**config.mk**
```make
export PLATFORM = asap7
export DESIGN_NAME = chan_mux_scan_flat
export DESIGN_NICKNAME = d
export VERILOG_FILES = /design/src/rtl/chan_mux_scan_if.sv /design/src/rtl/chan_mux_scan.sv /design/src/flat_wrapper.sv
export SDC_FILE = /design/constraint.sdc
export NUM_CORES = 1
export LEC_CHECK = 0
export ABC_AREA = 0
export BUFFER_PORTS_ARGS = -buffer_cell BUFx2_ASAP7_75t_R
export CAP_MARGIN = 20
export CORE_UTILIZATION = 35
export CORNER = WC
export DETAILED_ROUTE_END_ITERATION = 12
export GPL_TIMING_DRIVEN = 1
export PLACE_DENSITY_LB_ADDON = 0.08
export SKIP_CTS_REPAIR_TIMING = 1
export SYNTH_ARGS = -nofsm -noshare
export SYNTH_HDL_FRONTEND = slang
export SYNTH_SLANG_ARGS = --single-unit
```
**constraint.sdc**
```tcl
# times in ps, capacitances in fF
create_clock -name clk -period 470 [get_ports clk]
set_input_delay 47 -clock clk [delete_from_list [all_inputs] [get_ports clk]]
set_output_delay 47 -clock clk [all_outputs]
set_load 5 [all_outputs]
```
**src/rtl/chan_mux_scan_if.sv**
```systemverilog
// Channel mux bus: flattened channel data and controls in, selected data and status out.
interface chan_mux_scan_if #(
    parameter int unsigned WIDTH = 2,
    parameter int unsigned NCH   = 3
);
    localparam int unsigned SELW = $clog2(NCH);

    logic [NCH*WIDTH-1:0] din;
    logic [SELW-1:0]      sel;
    logic                 mode;
    logic                 hold;
    logic [WIDTH-1:0]     dout;
    logic [SELW-1:0]      ch;
    logic                 sel_err;
    logic                 scan_wrap;

    modport master (
        output din, sel, mode, hold,
        input  dout, ch, sel_err, scan_wrap
    );

    modport slave (
        input  din, sel, mode, hold,
        output dout, ch, sel_err, scan_wrap
    );
endinterface

```
**src/rtl/chan_mux_scan.sv**
```systemverilog
// Registered N-channel mux with hold, out-of-range select flag and an auto-scan
// mode that dwells DWELL cycles on each channel.
module chan_mux_scan #(
    parameter int unsigned WIDTH = 2,
    parameter int unsigned NCH   = 3,
    parameter int unsigned DWELL = 4
) (
    input  logic           clk,
    input  logic           rst_n,
    chan_mux_scan_if.slave bus
);
    localparam int unsigned SELW = $clog2(NCH);
    localparam int unsigned CNTW = (DWELL > 1) ? $clog2(DWELL) : 1;

    logic [WIDTH-1:0] chan [NCH];

    logic [SELW-1:0]  ch_q,   ch_next;
    logic [CNTW-1:0]  cnt_q,  cnt_next;
    logic [WIDTH-1:0] dout_q, dout_next;
    logic             err_q,  err_next;
    logic             wrap_q, wrap_next;
    logic             mode_q, mode_next;
    logic             sel_ok;

    // Unflatten the channel bus so the select can index it directly.
    always_comb begin
        for (int k = 0; k < int'(NCH); k++) begin
            chan[k] = bus.din[k*WIDTH +: WIDTH];
        end
    end

    assign sel_ok = 32'(bus.sel) < NCH;

    // Next-state: hold freezes everything; a mode change restarts the dwell count.
    always_comb begin
        ch_next   = ch_q;
        cnt_next  = cnt_q;
        err_next  = err_q;
        wrap_next = 1'b0;
        mode_next = mode_q;
        dout_next = dout_q;
        if (!bus.hold) begin
            mode_next = bus.mode;
            if (!bus.mode) begin
                cnt_next = '0;
                if (sel_ok) begin
                    ch_next  = bus.sel;
                    err_next = 1'b0;
                end else begin
                    err_next = 1'b1;
                end
            end else begin
                err_next = 1'b0;
                if (bus.mode != mode_q) begin
                    cnt_next = '0;
                end else if (cnt_q == CNTW'(DWELL - 1)) begin
                    cnt_next = '0;
                    if (ch_q == SELW'(NCH - 1)) begin
                        ch_next   = '0;
                        wrap_next = 1'b1;
                    end else begin
                        ch_next = ch_q + SELW'(1);
                    end
                end else begin
                    cnt_next = cnt_q + CNTW'(1);
                end
            end
            dout_next = chan[ch_next];
        end
    end

    always_ff @(posedge clk or negedge rst_n) begin
        if (!rst_n) begin
            ch_q   <= '0;
            cnt_q  <= '0;
            dout_q <= '0;
            err_q  <= 1'b0;
            wrap_q <= 1'b0;
            mode_q <= 1'b0;
        end else begin
            ch_q   <= ch_next;
            cnt_q  <= cnt_next;
            dout_q <= dout_next;
            err_q  <= err_next;
            wrap_q <= wrap_next;
            mode_q <= mode_next;
        end
    end

    assign bus.dout      = dout_q;
    assign bus.ch        = ch_q;
    assign bus.sel_err   = err_q;
    assign bus.scan_wrap = wrap_q;
endmodule

```
**src/flat_wrapper.sv**
```systemverilog
// flat-port wrapper written by rule: the top's interface ports become plain ports
module chan_mux_scan_flat 
#(
    parameter int unsigned WIDTH = 2,
    parameter int unsigned NCH   = 3,
    parameter int unsigned DWELL = 4
)
  (clk, rst_n, bus_din, bus_sel, bus_mode, bus_hold, bus_dout, bus_ch, bus_sel_err, bus_scan_wrap);
  chan_mux_scan_if #(.WIDTH(WIDTH), .NCH(NCH)) bus_i ();
  input  logic clk;
  input  logic rst_n;
  input wire logic [$bits(bus_i.din)-1:0] bus_din;
  input wire logic [$bits(bus_i.sel)-1:0] bus_sel;
  input wire logic [$bits(bus_i.mode)-1:0] bus_mode;
  input wire logic [$bits(bus_i.hold)-1:0] bus_hold;
  output wire logic [$bits(bus_i.dout)-1:0] bus_dout;
  output wire logic [$bits(bus_i.ch)-1:0] bus_ch;
  output wire logic [$bits(bus_i.sel_err)-1:0] bus_sel_err;
  output wire logic [$bits(bus_i.scan_wrap)-1:0] bus_scan_wrap;
  assign bus_i.din = bus_din;
  assign bus_i.sel = bus_sel;
  assign bus_i.mode = bus_mode;
  assign bus_i.hold = bus_hold;
  assign bus_dout = bus_i.dout;
  assign bus_ch = bus_i.ch;
  assign bus_sel_err = bus_i.sel_err;
  assign bus_scan_wrap = bus_i.scan_wrap;
  chan_mux_scan #(.WIDTH(WIDTH), .NCH(NCH), .DWELL(DWELL)) u_core (.clk(clk), .rst_n(rst_n), .bus(bus_i));
endmodule
```
**asap7_excerpts/config.mk**
```make
# Excerpt of asap7/config.mk
# A value set with ?= is a default, which the design's own settings replace.
export DONT_USE_CELLS          = *x1p*_ASAP7* *xp*_ASAP7*
export DONT_USE_CELLS          += SDF* ICG*
export PLACE_DENSITY ?= 0.60
export MIN_ROUTING_LAYER       ?= M2
export MIN_CLK_ROUTING_LAYER   ?= M4
export MAX_ROUTING_LAYER       ?= M7
```
**asap7_excerpts/tech.lef**
```lef
# Excerpt of asap7/lef/asap7_tech_1x_201209.lef
LAYER M2
  TYPE ROUTING ;
  DIRECTION HORIZONTAL ;
  WIDTH 0.018 ;
  PITCH 0.045 0.036 ;
END M2
LAYER M3
  TYPE ROUTING ;
  DIRECTION VERTICAL ;
  PITCH 0.036 ;
  WIDTH 0.018 ;
END M3
LAYER M4
  TYPE ROUTING ;
  DIRECTION HORIZONTAL ;
  PITCH 0.048 ;
  WIDTH 0.024 ;
END M4
LAYER M5
  TYPE ROUTING ;
  DIRECTION VERTICAL ;
  PITCH 0.048 ;
  WIDTH 0.024 ;
END M5
LAYER M6
  TYPE ROUTING ;
  DIRECTION HORIZONTAL ;
  PITCH 0.064 ;
  WIDTH 0.032 ;
END M6
LAYER M7
  TYPE ROUTING ;
  DIRECTION VERTICAL ;
  PITCH 0.064 ;
  WIDTH 0.032 ;
  TYPE ROUTING ;
  DIRECTION VERTICAL ;
END M7
# Excerpt of asap7/lef/asap7sc7p5t_28_R_1x_220121a.lef
SITE asap7sc7p5t
  CLASS CORE ;
  SIZE 0.054 BY 0.270 ;
END asap7sc7p5t
```
**asap7_excerpts/setRC.tcl**
```tcl
# Excerpt of asap7/setRC.tcl
# kohm/um and fF/um, for estimates until the routed wires are extracted.
set_layer_rc -layer M2 -resistance 4.62311E-02 -capacitance 1.84542E-01
set_layer_rc -layer M3 -resistance 3.63251E-02 -capacitance 1.53955E-01
set_layer_rc -layer M4 -resistance 2.03083E-02 -capacitance 1.89434E-01
set_layer_rc -layer M5 -resistance 1.93005E-02 -capacitance 1.71593E-01
set_layer_rc -layer M6 -resistance 1.18619E-02 -capacitance 1.76146E-01
set_layer_rc -layer M7 -resistance 1.25311E-02 -capacitance 1.47030E-01
set_wire_rc -signal -resistance 3.23151E-02 -capacitance 1.73323E-01
set_wire_rc -clock -resistance 5.13971E-02 -capacitance 1.44549E-01
```
**asap7_excerpts/cells.lib**
```liberty
/* An excerpt, not the whole library; the values are those that the flow read. It holds, for a
   selection of cell families, the type with the most instances after synthesis of run 1. Some cells
   of the worst setup path after synthesis of run 1 are included. Some of that path's arcs have
   their delay table, with only the index points near the path's slews and loads. Where several
   tables fit an arc's edges, the slowest sets its delay; tables that set no delay on this path are
   left out. The other tables are samples, cut to their first index points. All files have the units
   and conditions of the first. Other cells, attributes and tables are omitted. */
/* asap7/lib/NLDM/asap7sc7p5t_AO_RVT_SS_nldm_211120.lib.gz */
library (asap7sc7p5t_AO_RVT_SS_nldm_211120) {
  delay_model : table_lookup;
  capacitive_load_unit (1,ff);
  leakage_power_unit : "1pW";
  time_unit : "1ps";
  voltage_unit : "1V";
  nom_temperature : 100;
  nom_voltage : 0.63;
  operating_conditions (PVT_0P63V_100C) {
    process : 1;
    temperature : 100;
    voltage : 0.63;
  }
  lu_table_template (delay_template_7x7_x1) {
    variable_1 : input_net_transition;
    variable_2 : total_output_net_capacitance;
  }
  cell (AO21x1_ASAP7_75t_R) {
    area : 0.08748;
    leakage_power () {
      value : 1595.57;
    }
    pin (Y) {
      direction : output;
      function : "(A1 * A2) + (B)";
      timing () {
        related_pin : "A2";
        timing_sense : positive_unate;
        timing_type : combinational;
        cell_rise (delay_template_7x7_x1) {
          index_1 ("20, 40, 80");
          index_2 ("0.72, 1.44");
          values ( \
            "29.2245, 34.4322", \
            "34.8006, 40.0565", \
            "42.3147, 47.6701" \
          );
        }
      }
    }
    pin (A1) {
      direction : input;
      capacitance : 0.514506;
    }
    pin (A2) {
      direction : input;
      capacitance : 0.528252;
    }
    pin (B) {
      direction : input;
      capacitance : 0.529141;
    }
  }
  cell (AO221x2_ASAP7_75t_R) {
    area : 0.16038;
    pin (Y) {
      direction : output;
      function : "(A1 * A2) + (B1 * B2) + (C)";
      timing () {
        related_pin : "B2";
        timing_sense : positive_unate;
        timing_type : combinational;
        when : "(A1 * !A2 * B1 * !C)";
        cell_rise (delay_template_7x7_x1) {
          index_1 ("10, 20");
          index_2 ("1.44, 2.88, 5.76");
          values ( \
            "41.691, 48.3285, 59.414", \
            "44.2009, 50.8409, 61.8912" \
          );
        }
      }
    }
    pin (A1) {
      direction : input;
      capacitance : 0.436488;
    }
    pin (A2) {
      direction : input;
      capacitance : 0.404571;
    }
    pin (B1) {
      direction : input;
      capacitance : 0.483565;
    }
    pin (B2) {
      direction : input;
      capacitance : 0.450588;
    }
    pin (C) {
      direction : input;
      capacitance : 0.447812;
    }
  }
}
/* asap7/lib/NLDM/asap7sc7p5t_INVBUF_RVT_SS_nldm_220122.lib.gz */
library (asap7sc7p5t_INVBUF_RVT_SS_nldm_211120) {
  cell (INVx1_ASAP7_75t_R) {
    area : 0.04374;
    leakage_power () {
      value : 707.158;
    }
    pin (Y) {
      direction : output;
      function : "!A";
    }
    pin (A) {
      direction : input;
      capacitance : 0.578766;
    }
  }
}
/* asap7/lib/NLDM/asap7sc7p5t_SEQ_RVT_SS_nldm_220123.lib */
library (asap7sc7p5t_SEQ_RVT_SS_nldm_220123) {
  lu_table_template (delay_template_7x7) {
    variable_1 : input_net_transition;
    variable_2 : total_output_net_capacitance;
  }
  power_lut_template (passive_power_template_7x1) {
    variable_1 : input_transition_time;
  }
  cell (DFFASRHQNx1_ASAP7_75t_R) {
    area : 0.37908;
    leakage_power () {
      value : 4004.39;
    }
    pin (QN) {
      direction : output;
      function : "IQN";
      timing () {
        related_pin : "CLK";
        timing_sense : non_unate;
        timing_type : rising_edge;
        cell_fall (delay_template_7x7) {
          index_1 ("5, 10, 20");
          index_2 ("2.88, 5.76");
          values ( \
            "103.894, 124.444", \
            "105.75, 126.286", \
            "109.433, 129.978" \
          );
        }
      }
    }
    pin (CLK) {
      direction : input;
      capacitance : 0.433982;
      internal_power () {
        when : "(!D * !RESETN * !SETN * !QN)";
        rise_power (passive_power_template_7x1) {
          index_1 ("5, 10, 20");
          values ( \
            "0.212268, 0.210696, 0.208206" \
          );
        }
      }
    }
    pin (D) {
      direction : input;
      capacitance : 0.527811;
    }
    pin (RESETN) {
      direction : input;
      capacitance : 0.704025;
    }
    pin (SETN) {
      direction : input;
      capacitance : 1.02641;
    }
    ff (IQN,IQNN) {
      clear : "!SETN";
      clocked_on : "CLK";
      next_state : "!D";
      preset : "!RESETN";
    }
  }
}
/* asap7/lib/NLDM/asap7sc7p5t_SIMPLE_RVT_SS_nldm_211120.lib.gz */
library (asap7sc7p5t_SIMPLE_RVT_SS_nldm_211120) {
  lu_table_template (delay_template_7x7_x1) {
    variable_1 : input_net_transition;
    variable_2 : total_output_net_capacitance;
  }
  power_lut_template (power_template_7x7_x1) {
    variable_1 : input_transition_time;
    variable_2 : total_output_net_capacitance;
  }
  cell (AND4x1_ASAP7_75t_R) {
    area : 0.10206;
    leakage_power () {
      value : 1383.4;
    }
    pin (Y) {
      direction : output;
      function : "(A * B * C * D)";
      internal_power () {
        related_pin : "D";
        rise_power (power_template_7x7_x1) {
          index_1 ("5, 10");
          index_2 ("0.72, 1.44");
          values ( \
            "0.081929, 0.0841965", \
            "0.080081, 0.0821348" \
          );
        }
      }
    }
    pin (A) {
      direction : input;
      capacitance : 0.553061;
    }
    pin (B) {
      direction : input;
      capacitance : 0.510941;
    }
    pin (C) {
      direction : input;
      capacitance : 0.507309;
    }
    pin (D) {
      direction : input;
      capacitance : 0.526481;
    }
  }
  cell (NAND3x1_ASAP7_75t_R) {
    area : 0.16038;
    pin (Y) {
      direction : output;
      function : "(!A) + (!B) + (!C)";
      timing () {
        related_pin : "A";
        timing_sense : negative_unate;
        timing_type : combinational;
        cell_rise (delay_template_7x7_x1) {
          index_1 ("40, 80");
          index_2 ("0.72, 1.44, 2.88");
          values ( \
            "25.4703, 31.375, 41.0953", \
            "33.9441, 41.9611, 54.8731" \
          );
        }
      }
    }
    pin (A) {
      direction : input;
      capacitance : 1.2053;
    }
    pin (B) {
      direction : input;
      capacitance : 1.17111;
    }
    pin (C) {
      direction : input;
      capacitance : 1.11928;
    }
  }
  cell (OR3x1_ASAP7_75t_R) {
    area : 0.08748;
    pin (Y) {
      direction : output;
      function : "(A) + (B) + (C)";
      timing () {
        related_pin : "A";
        timing_sense : positive_unate;
        timing_type : combinational;
        cell_fall (delay_template_7x7_x1) {
          index_1 ("40, 80");
          index_2 ("0.72, 1.44");
          values ( \
            "48.7704, 54.2611", \
            "58.1873, 64.1409" \
          );
        }
      }
    }
    pin (A) {
      direction : input;
      capacitance : 0.549179;
    }
    pin (B) {
      direction : input;
      capacitance : 0.510903;
    }
    pin (C) {
      direction : input;
      capacitance : 0.511424;
    }
  }
  cell (OR4x1_ASAP7_75t_R) {
    area : 0.10206;
    pin (Y) {
      direction : output;
      function : "(A) + (B) + (C) + (D)";
      timing () {
        related_pin : "D";
        timing_sense : positive_unate;
        timing_type : combinational;
        cell_fall (delay_template_7x7_x1) {
          index_1 ("20, 40, 80");
          index_2 ("1.44, 2.88");
          values ( \
            "66.0229, 76.118", \
            "69.2171, 79.3043", \
            "74.7798, 84.9038" \
          );
        }
      }
    }
    pin (A) {
      direction : input;
      capacitance : 0.553988;
    }
    pin (B) {
      direction : input;
      capacitance : 0.50988;
    }
    pin (C) {
      direction : input;
      capacitance : 0.505853;
    }
    pin (D) {
      direction : input;
      capacitance : 0.524946;
    }
  }
}
```
The excerpt's cells in the synthesized netlist of run 1
{"cell_type": "INVx1", "n": 10, "area_um2": 0.437}
{"cell_type": "DFFASRHQNx1", "n": 9, "area_um2": 3.412}
{"cell_type": "AND4x1", "n": 8, "area_um2": 0.816}
{"cell_type": "AO21x1", "n": 6, "area_um2": 0.525}
{"cell_type": "OR3x1", "n": 5, "area_um2": 0.437}
{"cell_type": "AO221x2", "n": 2, "area_um2": 0.321}
{"cell_type": "NAND3x1", "n": 1, "area_um2": 0.160}
{"cell_type": "OR4x1", "n": 1, "area_um2": 0.102}
{"cell_type": "types not in the excerpt (11)", "n": 16, "area_um2": 1.458}
{"cell_type": "all cells", "n": 58, "area_um2": 7.669}

Cell delays on the worst setup path before layout of run 1
OpenSTA, ideal clock, no wires.
{"block": "synth_launch", "kind": "reg-to-reg", "launch_clk_at_ps": 0.0}
{"cell_type": "DFFASRHQNx1", "pins": "CLK to QN", "edges": "rise to fall", "input_slew_ps": 0.0, "load_cap_fF": 3.93, "arc_delay_ps": 109.5}
{"cell_type": "OR3x1", "pins": "A to Y", "edges": "fall to fall", "input_slew_ps": 69.9, "load_cap_fF": 1.02, "arc_delay_ps": 58.3}
{"cell_type": "OR4x1", "pins": "D to Y", "edges": "fall to fall", "input_slew_ps": 23.4, "load_cap_fF": 2.76, "arc_delay_ps": 75.8}
{"cell_type": "NAND3x1", "pins": "A to Y", "edges": "fall to rise", "input_slew_ps": 43.1, "load_cap_fF": 1.60, "arc_delay_ps": 33.3}
{"cell_type": "AO21x1", "pins": "A2 to Y", "edges": "rise to rise", "input_slew_ps": 45.3, "load_cap_fF": 0.45, "arc_delay_ps": 33.8}
{"cell_type": "AO221x2", "pins": "B2 to Y", "edges": "rise to rise", "input_slew_ps": 14.7, "load_cap_fF": 0.53, "arc_delay_ps": 38.7}
{"block": "synth_path_end", "t_arrival_ps": 349.4, "t_required_ps": 434.3, "slack_ps": 84.8}

==> impl_metrics.csv, run 1 <==
group,metric,value,unit
outcome,status,"complete, no violations",
synthesis,synth-async-reset-ratio,100,%
synthesis,ys.flop_type,"DFFASRHQNx1",
placement,placed_area,10.2,sq um
floorplanning,num_rows,17,
pwr,ir_drop,1.39,mV
cts,clk_pin_slew,26,ps
setup_path,cp-end-kind,"flop",
sta,finalMaxSlewViolations,0,
route,wirelength,148,um
setup_path,crit_arrival,417,ps
synthesis,syn-cell-area,7.67,sq um
cts,clk_latency,56,ps
placement,dpl.hpwl,129,um
setup_path,path_max_fanout,4,
cts,tritoncts,"done",
pwr,p_leak,0.0906,uW
cells_and_area,num_antenna_cells,0,
route,drtIter0Drc,7,
cells_and_area,final_area,10.6,sq um
cts,cts_buffer_depth,2,
route,drtPass1Iterations,2,
min_path,min_path_type,"in2async",
floorplanning,fp.dieH,6.68,um
sta,slew_headroom,72.6,%
synthesis,synth_top_area_share,44.5,%
route,via_per_inst,5.19,
sta,max_freq,2.56,GHz
setup_path,reg2reg_from,"u_core.mode_q$_DFFE_PN0N_",
sta,hold_violations,0,
synthesis,synth_seq_area_share,44.5,%
cts,clkSinkCount,9,
placement,detailedPlace.worstSlack,83.2,ps
route,dr_total_vias,633,
floorplanning,start_util,36.0,%
global_route,grt_pass1_wl,257,um
pwr,cellPowerDensity,4140,nW/um^2
global_route,grt_use_total,4.75,%
floorplanning,io_pins,18,
cts,cts_buffers,3,
synthesis,syn_inst,58,
route,wire_per_inst,1.21,um
sta,setup_ws,79.8,ps
setup_path,worstPathRequired,497,ps
sta,period_needed,390,ps
synthesis,synth.distinct_cells,19,
synthesis,yosys.area.top_type,"DFFASRHQNx1",
route,ant_nets,0,
setup_path,path_class,"reg2reg",
sta,setup_violations,0,
cells_and_area,drive_above_1_share,35.2,%
setup_path,rr_worst_depth,5,
synthesis,yosysWarnings,1,
synthesis,synth.ff_latch_count,9,
global_route,grt_pass1_vias,640,
global_route,grt-ovfl-total,0,
sta,setup_tns,0,ps
sta,fin_crit_sh,83.0,%
setup_path,rrSetupSlack,80,ps
cts,htreeDepth,1,
cts,cts-root-buf,"BUFx2",
route,post-route-drc-count,0,
synthesis,synth_area_per_cell,0.132,sq um
flow_run,maxCapViolCount,0,
floorplanning,die_area,44.6,sq um
cells_and_area,final_cells,122,
placement,port_buffers,17,
cells_and_area,final_nets,101,
setup_path,crit_path_start_kind,"flop",
placement,dpl.cell_count,117,
sta,rsz0062_at_grt,"false",
floorplanning,core,21.3,sq um
floorplanning,die_w,6.68,um
placement,gp_congestion,0.494,
global_route,grt_max_degree,12,
cells_and_area,area_growth,38.4,%
pwr,total_power,44.0,uW
sta,worst_pin_slew,87.7,ps
setup_path,r2r_end,"u_core.bus.dout[0]$_DFFE_PN0N_",
synthesis,synth_area_leaders,"DFFASRHQNx1 (44%), AND4x1 (11%), AO21x1 (6.8%)",
sta,clock_skew,4.01,ps
-- metrics by stage --
step	hold WS, ps	utilization, %
after detailed placement	52.5	48.1
final	9.69	49.8
after CTS	-12.8	49.5
after floorplan	18.8	-
after global routing	7.11	49.8
after global placement	52.5	48.1
-- per-layer routing --
layer	vias up	GRT usage [%]	routed length [um]	part of all wire, %
M1	254	-	-	-
M2	336	9.15	54	36
M5	0	2.99	9	6.1
M3	34	8.56	63	43
M4	9	2.92	21	14
M6	0	0	0	0
M7	-	0	0	0
-- worst max-delay path, stage by stage (launching register included) --
cell and delay [ps]:
DFFASRHQNx1 113, OR3x1 58, OR4x1 78, NAND3x1 36, AO21x1 36, AO221x2 39
-- sequential cells by signal, summed over array words and instances (netlist names) --
| signal | cells |
|---|---|
| u_core.bus.ch | 2 |
| u_core.bus.dout | 2 |
| u_core.bus.scan_wrap | 1 |
| u_core.bus.sel_err | 1 |
| u_core.cnt_q | 2 |
| u_core.mode_q | 1 |
-- cells in the final DEF (no fill, tap or decap) --
| master | instances |
|---|---|
| AND2x2 | 2 |
| AND3x1 | 2 |
| AND4x1 | 8 |
| AO21x1 | 6 |
| AO221x2 | 2 |
| AOI21x1 | 2 |
| BUFx2 | 23 |
| DFFASRHQNx1 | 9 |
| INVx1 | 10 |
| INVx2 | 2 |
| NAND2x1 | 1 |
| NAND3x1 | 1 |
| NOR2x1 | 2 |
| NOR3x1 | 1 |
| OA211x2 | 1 |
| OA21x2 | 1 |
| OR3x1 | 5 |
| OR4x1 | 1 |
| TIEHIx1 | 9 |
-- where the power goes --
part	total, uW	leakage (uW)	internal (uW)	switching (uW)
logic	14.8	0.0672	6.32	8.41
clock network	12.4	0.00377	6.68	5.75
registers	16.8	0.0196	15.2	1.54
total	44.0	0.0906	28.2	15.7
-- final cells by class --
class,instances,area (sq um)
fillers,136,10.7
multi-input cells,35,3.59
flip-flops and latches,9,3.41
repair buffers,19,1.39
well taps,34,0.991
inverters,12,0.554
tie cells,9,0.394
clock buffers,4,0.292
-- cell usage after synthesis (2+ instances only) --
| library cell | count |
|---|---|
| AO21x1 | 6 |
| AND3x1 | 2 |
| AND2x2 | 2 |
| AND4x1 | 8 |
| NOR2x1 | 2 |
| AO221x2 | 2 |
| INVx1 | 10 |
| OR3x1 | 5 |
| INVx2 | 2 |
| AOI21x1 | 2 |
| DFFASRHQNx1 | 9 |
-- cell families (layout without fill, tap and decap cells) --
family	after synthesis	after routing	synth area share [%]
and+or+nand+nor	23	23	29.8
buffers and inverters	13	35	8.17
AOI/OAI and AO/OA	12	12	16.9
DFF	9	9	44.5
other	1	9	0.570
-- how the worst max path moves through the flow --
stage | depth (start not counted) | startpoint | slack (ps) | to
final | 5 | u_core.mode_q$_DFFE_PN0N_ | 80 | u_core.bus.dout[0]$_DFFE_PN0N_
after global routing | 5 | u_core.mode_q$_DFFE_PN0N_ | 70 | u_core.bus.dout[0]$_DFFE_PN0N_
after CTS | 5 | u_core.mode_q$_DFFE_PN0N_ | 80 | u_core.bus.dout[0]$_DFFE_PN0N_
after detailed placement | 5 | u_core.mode_q$_DFFE_PN0N_ | 83 | u_core.bus.dout[0]$_DFFE_PN0N_
after global placement | 5 | u_core.mode_q$_DFFE_PN0N_ | 88 | u_core.bus.dout[1]$_DFFE_PN0N_
after floorplan | 5 | u_core.cnt_q[1]$_DFFE_PN0N_ | 85 | u_core.bus.dout[0]$_DFFE_PN0N_
(Power assumes the default switching activity.)
==> inputs of run 2 (changes only) <==
Settings changed: ABC_AREA 0 to 1.
Clock period 470 ps to 364 ps, I/O delays scaled along.
==> impl_metrics.csv, run 2 <==
group,metric,value,unit
setup_path,path_class,"reg2reg",
synthesis,synth_common_cells,"INVx1 (17), AOI21x1 (9), DFFASRHQNx1 (9), NOR2x1 (9), AO21x1 (7)",
synthesis,synth_top_area_share,35.0,%
flow_run,maxCapViolCount,0,
cells_and_area,area_growth,33.9,%
route,wire_per_inst,1.06,um
sta,period_needed,357,ps
setup_path,path_max_fanout,4,
setup_path,reg2reg_from,"u_core.mode_q$_DFFE_PN0N_",
floorplanning,num_rows,19,
floorplanning,start_util,36.3,%
cts,clkSinkCount,9,
placement,gp_congestion,0.481,
global_route,grt-ovfl-total,0,
cts,cts-root-buf,"BUFx2",
synthesis,syn-cell-area,9.75,sq um
cells_and_area,final_cell_mix,"BUFx2 (29), INVx1 (16)",
setup_path,r2r_end,"u_core.bus.dout[1]$_DFFE_PN0N_",
cells_and_area,n_fill_cell,165,
floorplanning,die_w,7.28,um
route,post-route-drc-count,0,
setup_path,crit_start,"u_core.mode_q$_DFFE_PN0N_",
route,via_per_inst,4.57,
setup_path,crit_path_start_kind,"flop",
sta,hold_slack,21.6,ps
sta,clock_skew,3.83,ps
pwr,cellPowerDensity,6280,nW/um^2
placement,dpl.cell_count,147,
synthesis,synth_seq_area_share,35.0,%
global_route,grt-busiest-layer,"M2",
synthesis,synth.ff_latch_count,9,
outcome,status,"complete, no violations",
cells_and_area,final_nets,130,
sta,max_freq,2.80,GHz
sta,rsz0062_at_grt,"true",
setup_path,worstPathRequired,392,ps
synthesis,ys.flop_type,"DFFASRHQNx1",
cts,cts_buffer_depth,2,
synthesis,syn_inst,83,
synthesis,synth.distinct_cells,20,
placement,port_buffers,17,
global_route,grt_use_total,4.32,%
setup_path,crit_arrival,385,ps
placement,detailedPlace.worstSlack,4.36,ps
synthesis,yosysMostFrequentCell,"INVx1",
setup_path,path_cells,"XOR2x1, NAND2x2, OA21x2, OAI21x1, INVx2, OAI21x1, AOI21x1",
cells_and_area,final_cells,155,
cts,clk_pin_slew,27,ps
sta,setup_violations,0,
setup_path,path_buf_inv,1,
setup_path,rr_worst_depth,7,
floorplanning,fp.dieH,7.28,um
setup_path,max_stage_delay,111,ps
synthesis,synth-async-reset-ratio,100,%
cts,clk_latency,56,ps
cells_and_area,drive_above_1_share,36.8,%
synthesis,yosys.area.top_type,"DFFASRHQNx1",
cells_and_area,final_area,13.1,sq um
cells_and_area,num_antenna_cells,0,
setup_path,rrSetupSlack,7,ps
sta,slew_headroom,70.1,%
route,drtIter0Drc,15,
global_route,grt_max_degree,10,
min_path,min_path_type,"in2async",
pwr,p_leak,0.119,uW
sta,fin_crit_sh,98.1,%
route,dr_total_vias,708,
pwr,ir_drop,3.35,mV
setup_path,cp.depth,7,
route,wirelength,164,um
placement,dpl.hpwl,142,um
global_route,grt_pass1_vias,676,
synthesis,synth_area_leaders,"DFFASRHQNx1 (35%), AOI21x1 (11%), NOR2x1 (8.1%)",
global_route,grtUsagem4,1.38,%
global_route,use_m2,10.2,%
cts,tritoncts,"done",
global_route,use_m3,7.21,%
setup_path,cp_slowest_cell,"DFFASRHQNx1",
sta,finalMaxSlewViolations,0,
synthesis,synth_area_per_cell,0.118,sq um
route,drtPass1Iterations,2,
sta,setup_ws,6.98,ps
placement,placed_area,12.4,sq um
sta,worst_pin_slew,95.6,ps
setup_path,cpMostUsedCell,"OAI21x1",
setup_path,cp-end-kind,"flop",
sta,hold_violations,0,
route,ant_nets,0,
cts,cts_buffers,3,
floorplanning,die_area,53.0,sq um
cells_and_area,finish.utilization,48.6,%
cts,htreeDepth,1,
synthesis,yosysWarnings,1,
setup_path,path_delay_family,"flip-flops",
cells_and_area,final_common_cell,"BUFx2",
global_route,grt_pass1_wl,290,um
floorplanning,core,26.9,sq um
floorplanning,io_pins,18,
## run 2: worst max path at each step
stage                                     end  slack [ps]
5_1_grt        u_core.bus.dout[0]$_DFFE_PN0N_         -11
2_1_floorplan  u_core.bus.dout[0]$_DFFE_PN0N_          13
3_3_place_gp   u_core.bus.dout[1]$_DFFE_PN0N_           6
4_1_cts        u_core.bus.dout[1]$_DFFE_PN0N_         0.2
6_report       u_core.bus.dout[1]$_DFFE_PN0N_           7
3_5_place_dp   u_core.bus.dout[1]$_DFFE_PN0N_           4
## run 2: area by class of cell
type                       instances  area [sq um]  share of cell area [%]
clock buffer                       4         0.292                    2.23
sequential                         9          3.41                    26.1
inverter                          21         0.991                    7.59
timing repair buffer              26          1.91                    14.6
multi-input combinational         48          4.96                    37.9
tap                               38          1.11                    8.48
tie                                9         0.394                    3.01
## run 2: logic make-up after synthesis
logic type                after synthesis  synth area share (%)
AOI/OAI and AO/OA                      25                  28.0
and+or+nand+nor                        22                  20.5
xor gates and xnor gates                1                  1.79
buffers and inverters                  25                  14.3
other                                   1                 0.448
DFF                                     9                  35.0
## run 2: where the power goes
part	switching [uW]	internal (uW)	leakage (uW)
logic	22.6	16.3	0.0953
clock network	7.61	8.63	0.00377
registers	3.13	23.6	0.0199
total	33.4	48.5	0.119
## run 2: routing by layer
metal	vias up	routed length, um
M7	-	0
M6	0	0
M5	0	9
M4	9	14
M3	28	66
M2	362	74
M1	309	-
## run 2: worst min-delay path: stages
cell and delay (ps):
BUFx2 19, BUFx2 23, BUFx2 43
## run 2: per-stage QoR
stage,power (uW),TNS (ps)
CTS,80.9,0
floorplan,56.2,0
detailed placement,64.5,0
finish,82.0,0
global placement,64.5,0
global route,85.8,-19.4
==> inputs of run 3 (changes only) <==
Settings changed: CORE_MARGIN set to 1, CTS_BUF_LIST set to BUFx8_ASAP7_75t_R BUFx16f_ASAP7_75t_R.
==> impl_metrics.csv, run 3 (same netlist as run 2, synthesis figures left out) <==
group,metric,value,unit
sta,hold_violations,0,
global_route,grt_pass1_vias,679,
floorplanning,start_util,36.3,%
cells_and_area,area_growth,36.0,%
pwr,p_clk_share,31.7,%
placement,port_buffers,17,
setup_path,path_class,"reg2reg",
sta,period_needed,356,ps
cells_and_area,final_nets,129,
sta,finalMaxSlewViolations,0,
pwr,total_power,96.3,uW
floorplanning,die_area,53.0,sq um
route,via_per_inst,4.59,
global_route,grt-ovfl-total,0,
global_route,grt_pass1_wl,291,um
setup_path,crit_arrival,385,ps
pwr,internal-power,62.1,uW
setup_path,r2r_end,"u_core.bus.dout[1]$_DFFE_PN0N_",
placement,placed_area,12.4,sq um
cts,clkSinkCount,9,
cts,clk_latency,59,ps
floorplanning,core,26.9,sq um
floorplanning,fp.dieH,7.28,um
pwr,p_sw_share,35.4,%
cells_and_area,final_area,13.3,sq um
floorplanning,io_pins,18,
global_route,grt_use_total,4.37,%
route,ant_nets,0,
placement,dpl.hpwl,142,um
setup_path,rrSetupSlack,8,ps
cells_and_area,final_common_cell,"BUFx2",
sta,slew_headroom,70.1,%
pwr,p_switching,34.1,uW
pwr,power_frac_comb,40.4,%
cts,clk_pin_slew,16,ps
outcome,status,"complete, no violations",
cts,htreeDepth,1,
pwr,cellPowerDensity,7260,nW/um^2
setup_path,worstPathRequired,393,ps
floorplanning,num_rows,19,
setup_path,rr_worst_depth,7,
cts,cts_buffer_depth,2,
setup_path,path_max_fanout,4,
route,dr_total_vias,707,
route,post-route-drc-count,0,
global_route,grt_max_degree,10,
cts,cts-root-buf,"BUFx8",
min_path,min_path_type,"in2async",
sta,rsz0062_at_grt,"true",
pwr,ir_drop,4.34,mV
sta,fin_crit_sh,97.8,%
route,wl_m2,73,um
cts,tritoncts,"done",
setup_path,crit_path_start_kind,"flop",
sta,max_freq,2.81,GHz
route,wire_per_inst,1.06,um
route,drtPass1Iterations,2,
sta,setup_violations,0,
pwr,p_leak,0.124,uW
flow_run,maxCapViolCount,0,
route,highest_layer,"M5",
cts,cts_buffers,3,
cells_and_area,final_cell_mix,"BUFx2 (24), INVx1 (17)",
sta,worst_pin_slew,95.6,ps
pwr,seqPwrFrac,27.9,%
route,dr_wl_m4,14,um
setup_path,cp-end-kind,"flop",
cells_and_area,num_antenna_cells,0,
floorplanning,die_w,7.28,um
setup_path,reg2reg_from,"u_core.mode_q$_DFFE_PN0N_",
placement,gp_congestion,0.481,
route,drtIter0Drc,15,
route,wl_m3,66,um
cells_and_area,drive_above_1_share,35.3,%
sta,hold_slack,0.310,ps
route,wirelength,163,um
sta,clock_skew,1.45,ps
==> run 3: area by class of cell <==
cell class | count | area [sq um]
Fill cell | 163 | 13.6
Multi-Input combinational cell | 48 | 4.96
Sequential cell | 9 | 3.41
Timing Repair Buffer | 25 | 1.84
Tap cell | 38 | 1.11
Inverter | 21 | 0.991
Clock buffer | 3 | 0.525
Tie cell | 9 | 0.394
Clock inverter | 1 | 0.0437
==> run 3: worst max-delay path, cell delays in order, from the launching register on <==
cell	delay, ps
DFFASRHQNx1	107
XOR2x1	56
NAND2x2	30
OA21x2	38
OAI21x1	29
INVx2	26
OAI21x1	21
AOI21x1	18
==> run 3: worst max path at each step <==
stage	start	endpoint	slack, ps	cells past startpoint
after global placement	u_core.cnt_q[1]$_DFFE_PN0N_	u_core.bus.dout[1]$_DFFE_PN0N_	6	9
final	u_core.mode_q$_DFFE_PN0N_	u_core.bus.dout[1]$_DFFE_PN0N_	8	7
after CTS	u_core.mode_q$_DFFE_PN0N_	u_core.bus.dout[1]$_DFFE_PN0N_	2	8
after global routing	u_core.mode_q$_DFFE_PN0N_	u_core.bus.dout[0]$_DFFE_PN0N_	-8	8
after floorplan	u_core.cnt_q[1]$_DFFE_PN0N_	u_core.bus.dout[0]$_DFFE_PN0N_	13	9
after detailed placement	u_core.mode_q$_DFFE_PN0N_	u_core.bus.dout[1]$_DFFE_PN0N_	4	7
==> run 3: layer usage <==
layer,vias up,GRT usage (%)
M7,-,0
M6,0,0
M5,0,2.74
M4,11,1.62
M3,29,7.21
M2,360,10.2
M1,307,-
==> run 3: power groups by stage <==
stage	registers [uW]	clock network, uW	logic (uW)
after floorplan	26.6	0	29.6
after global placement	27.2	0	37.3
after detailed placement	27.1	0	37.4
after CTS	27.0	31.0	37.4
after global routing	27.2	32.0	41.0
final	26.8	30.5	38.9
==> run 3: metrics by stage <==
step | setup WS [ps] | TNS [ps] | utilization (%) | std cells
finish | 8.08 | 0 | 49.4 | 154
global route | -7.92 | -14.3 | 49.4 | 154
CTS | 2.09 | 0 | 48.2 | 151
detailed placement | 4.36 | 0 | 46.1 | 147
global placement | 5.61 | 0 | 46.1 | 147
floorplan | 13.0 | 0 | - | 91
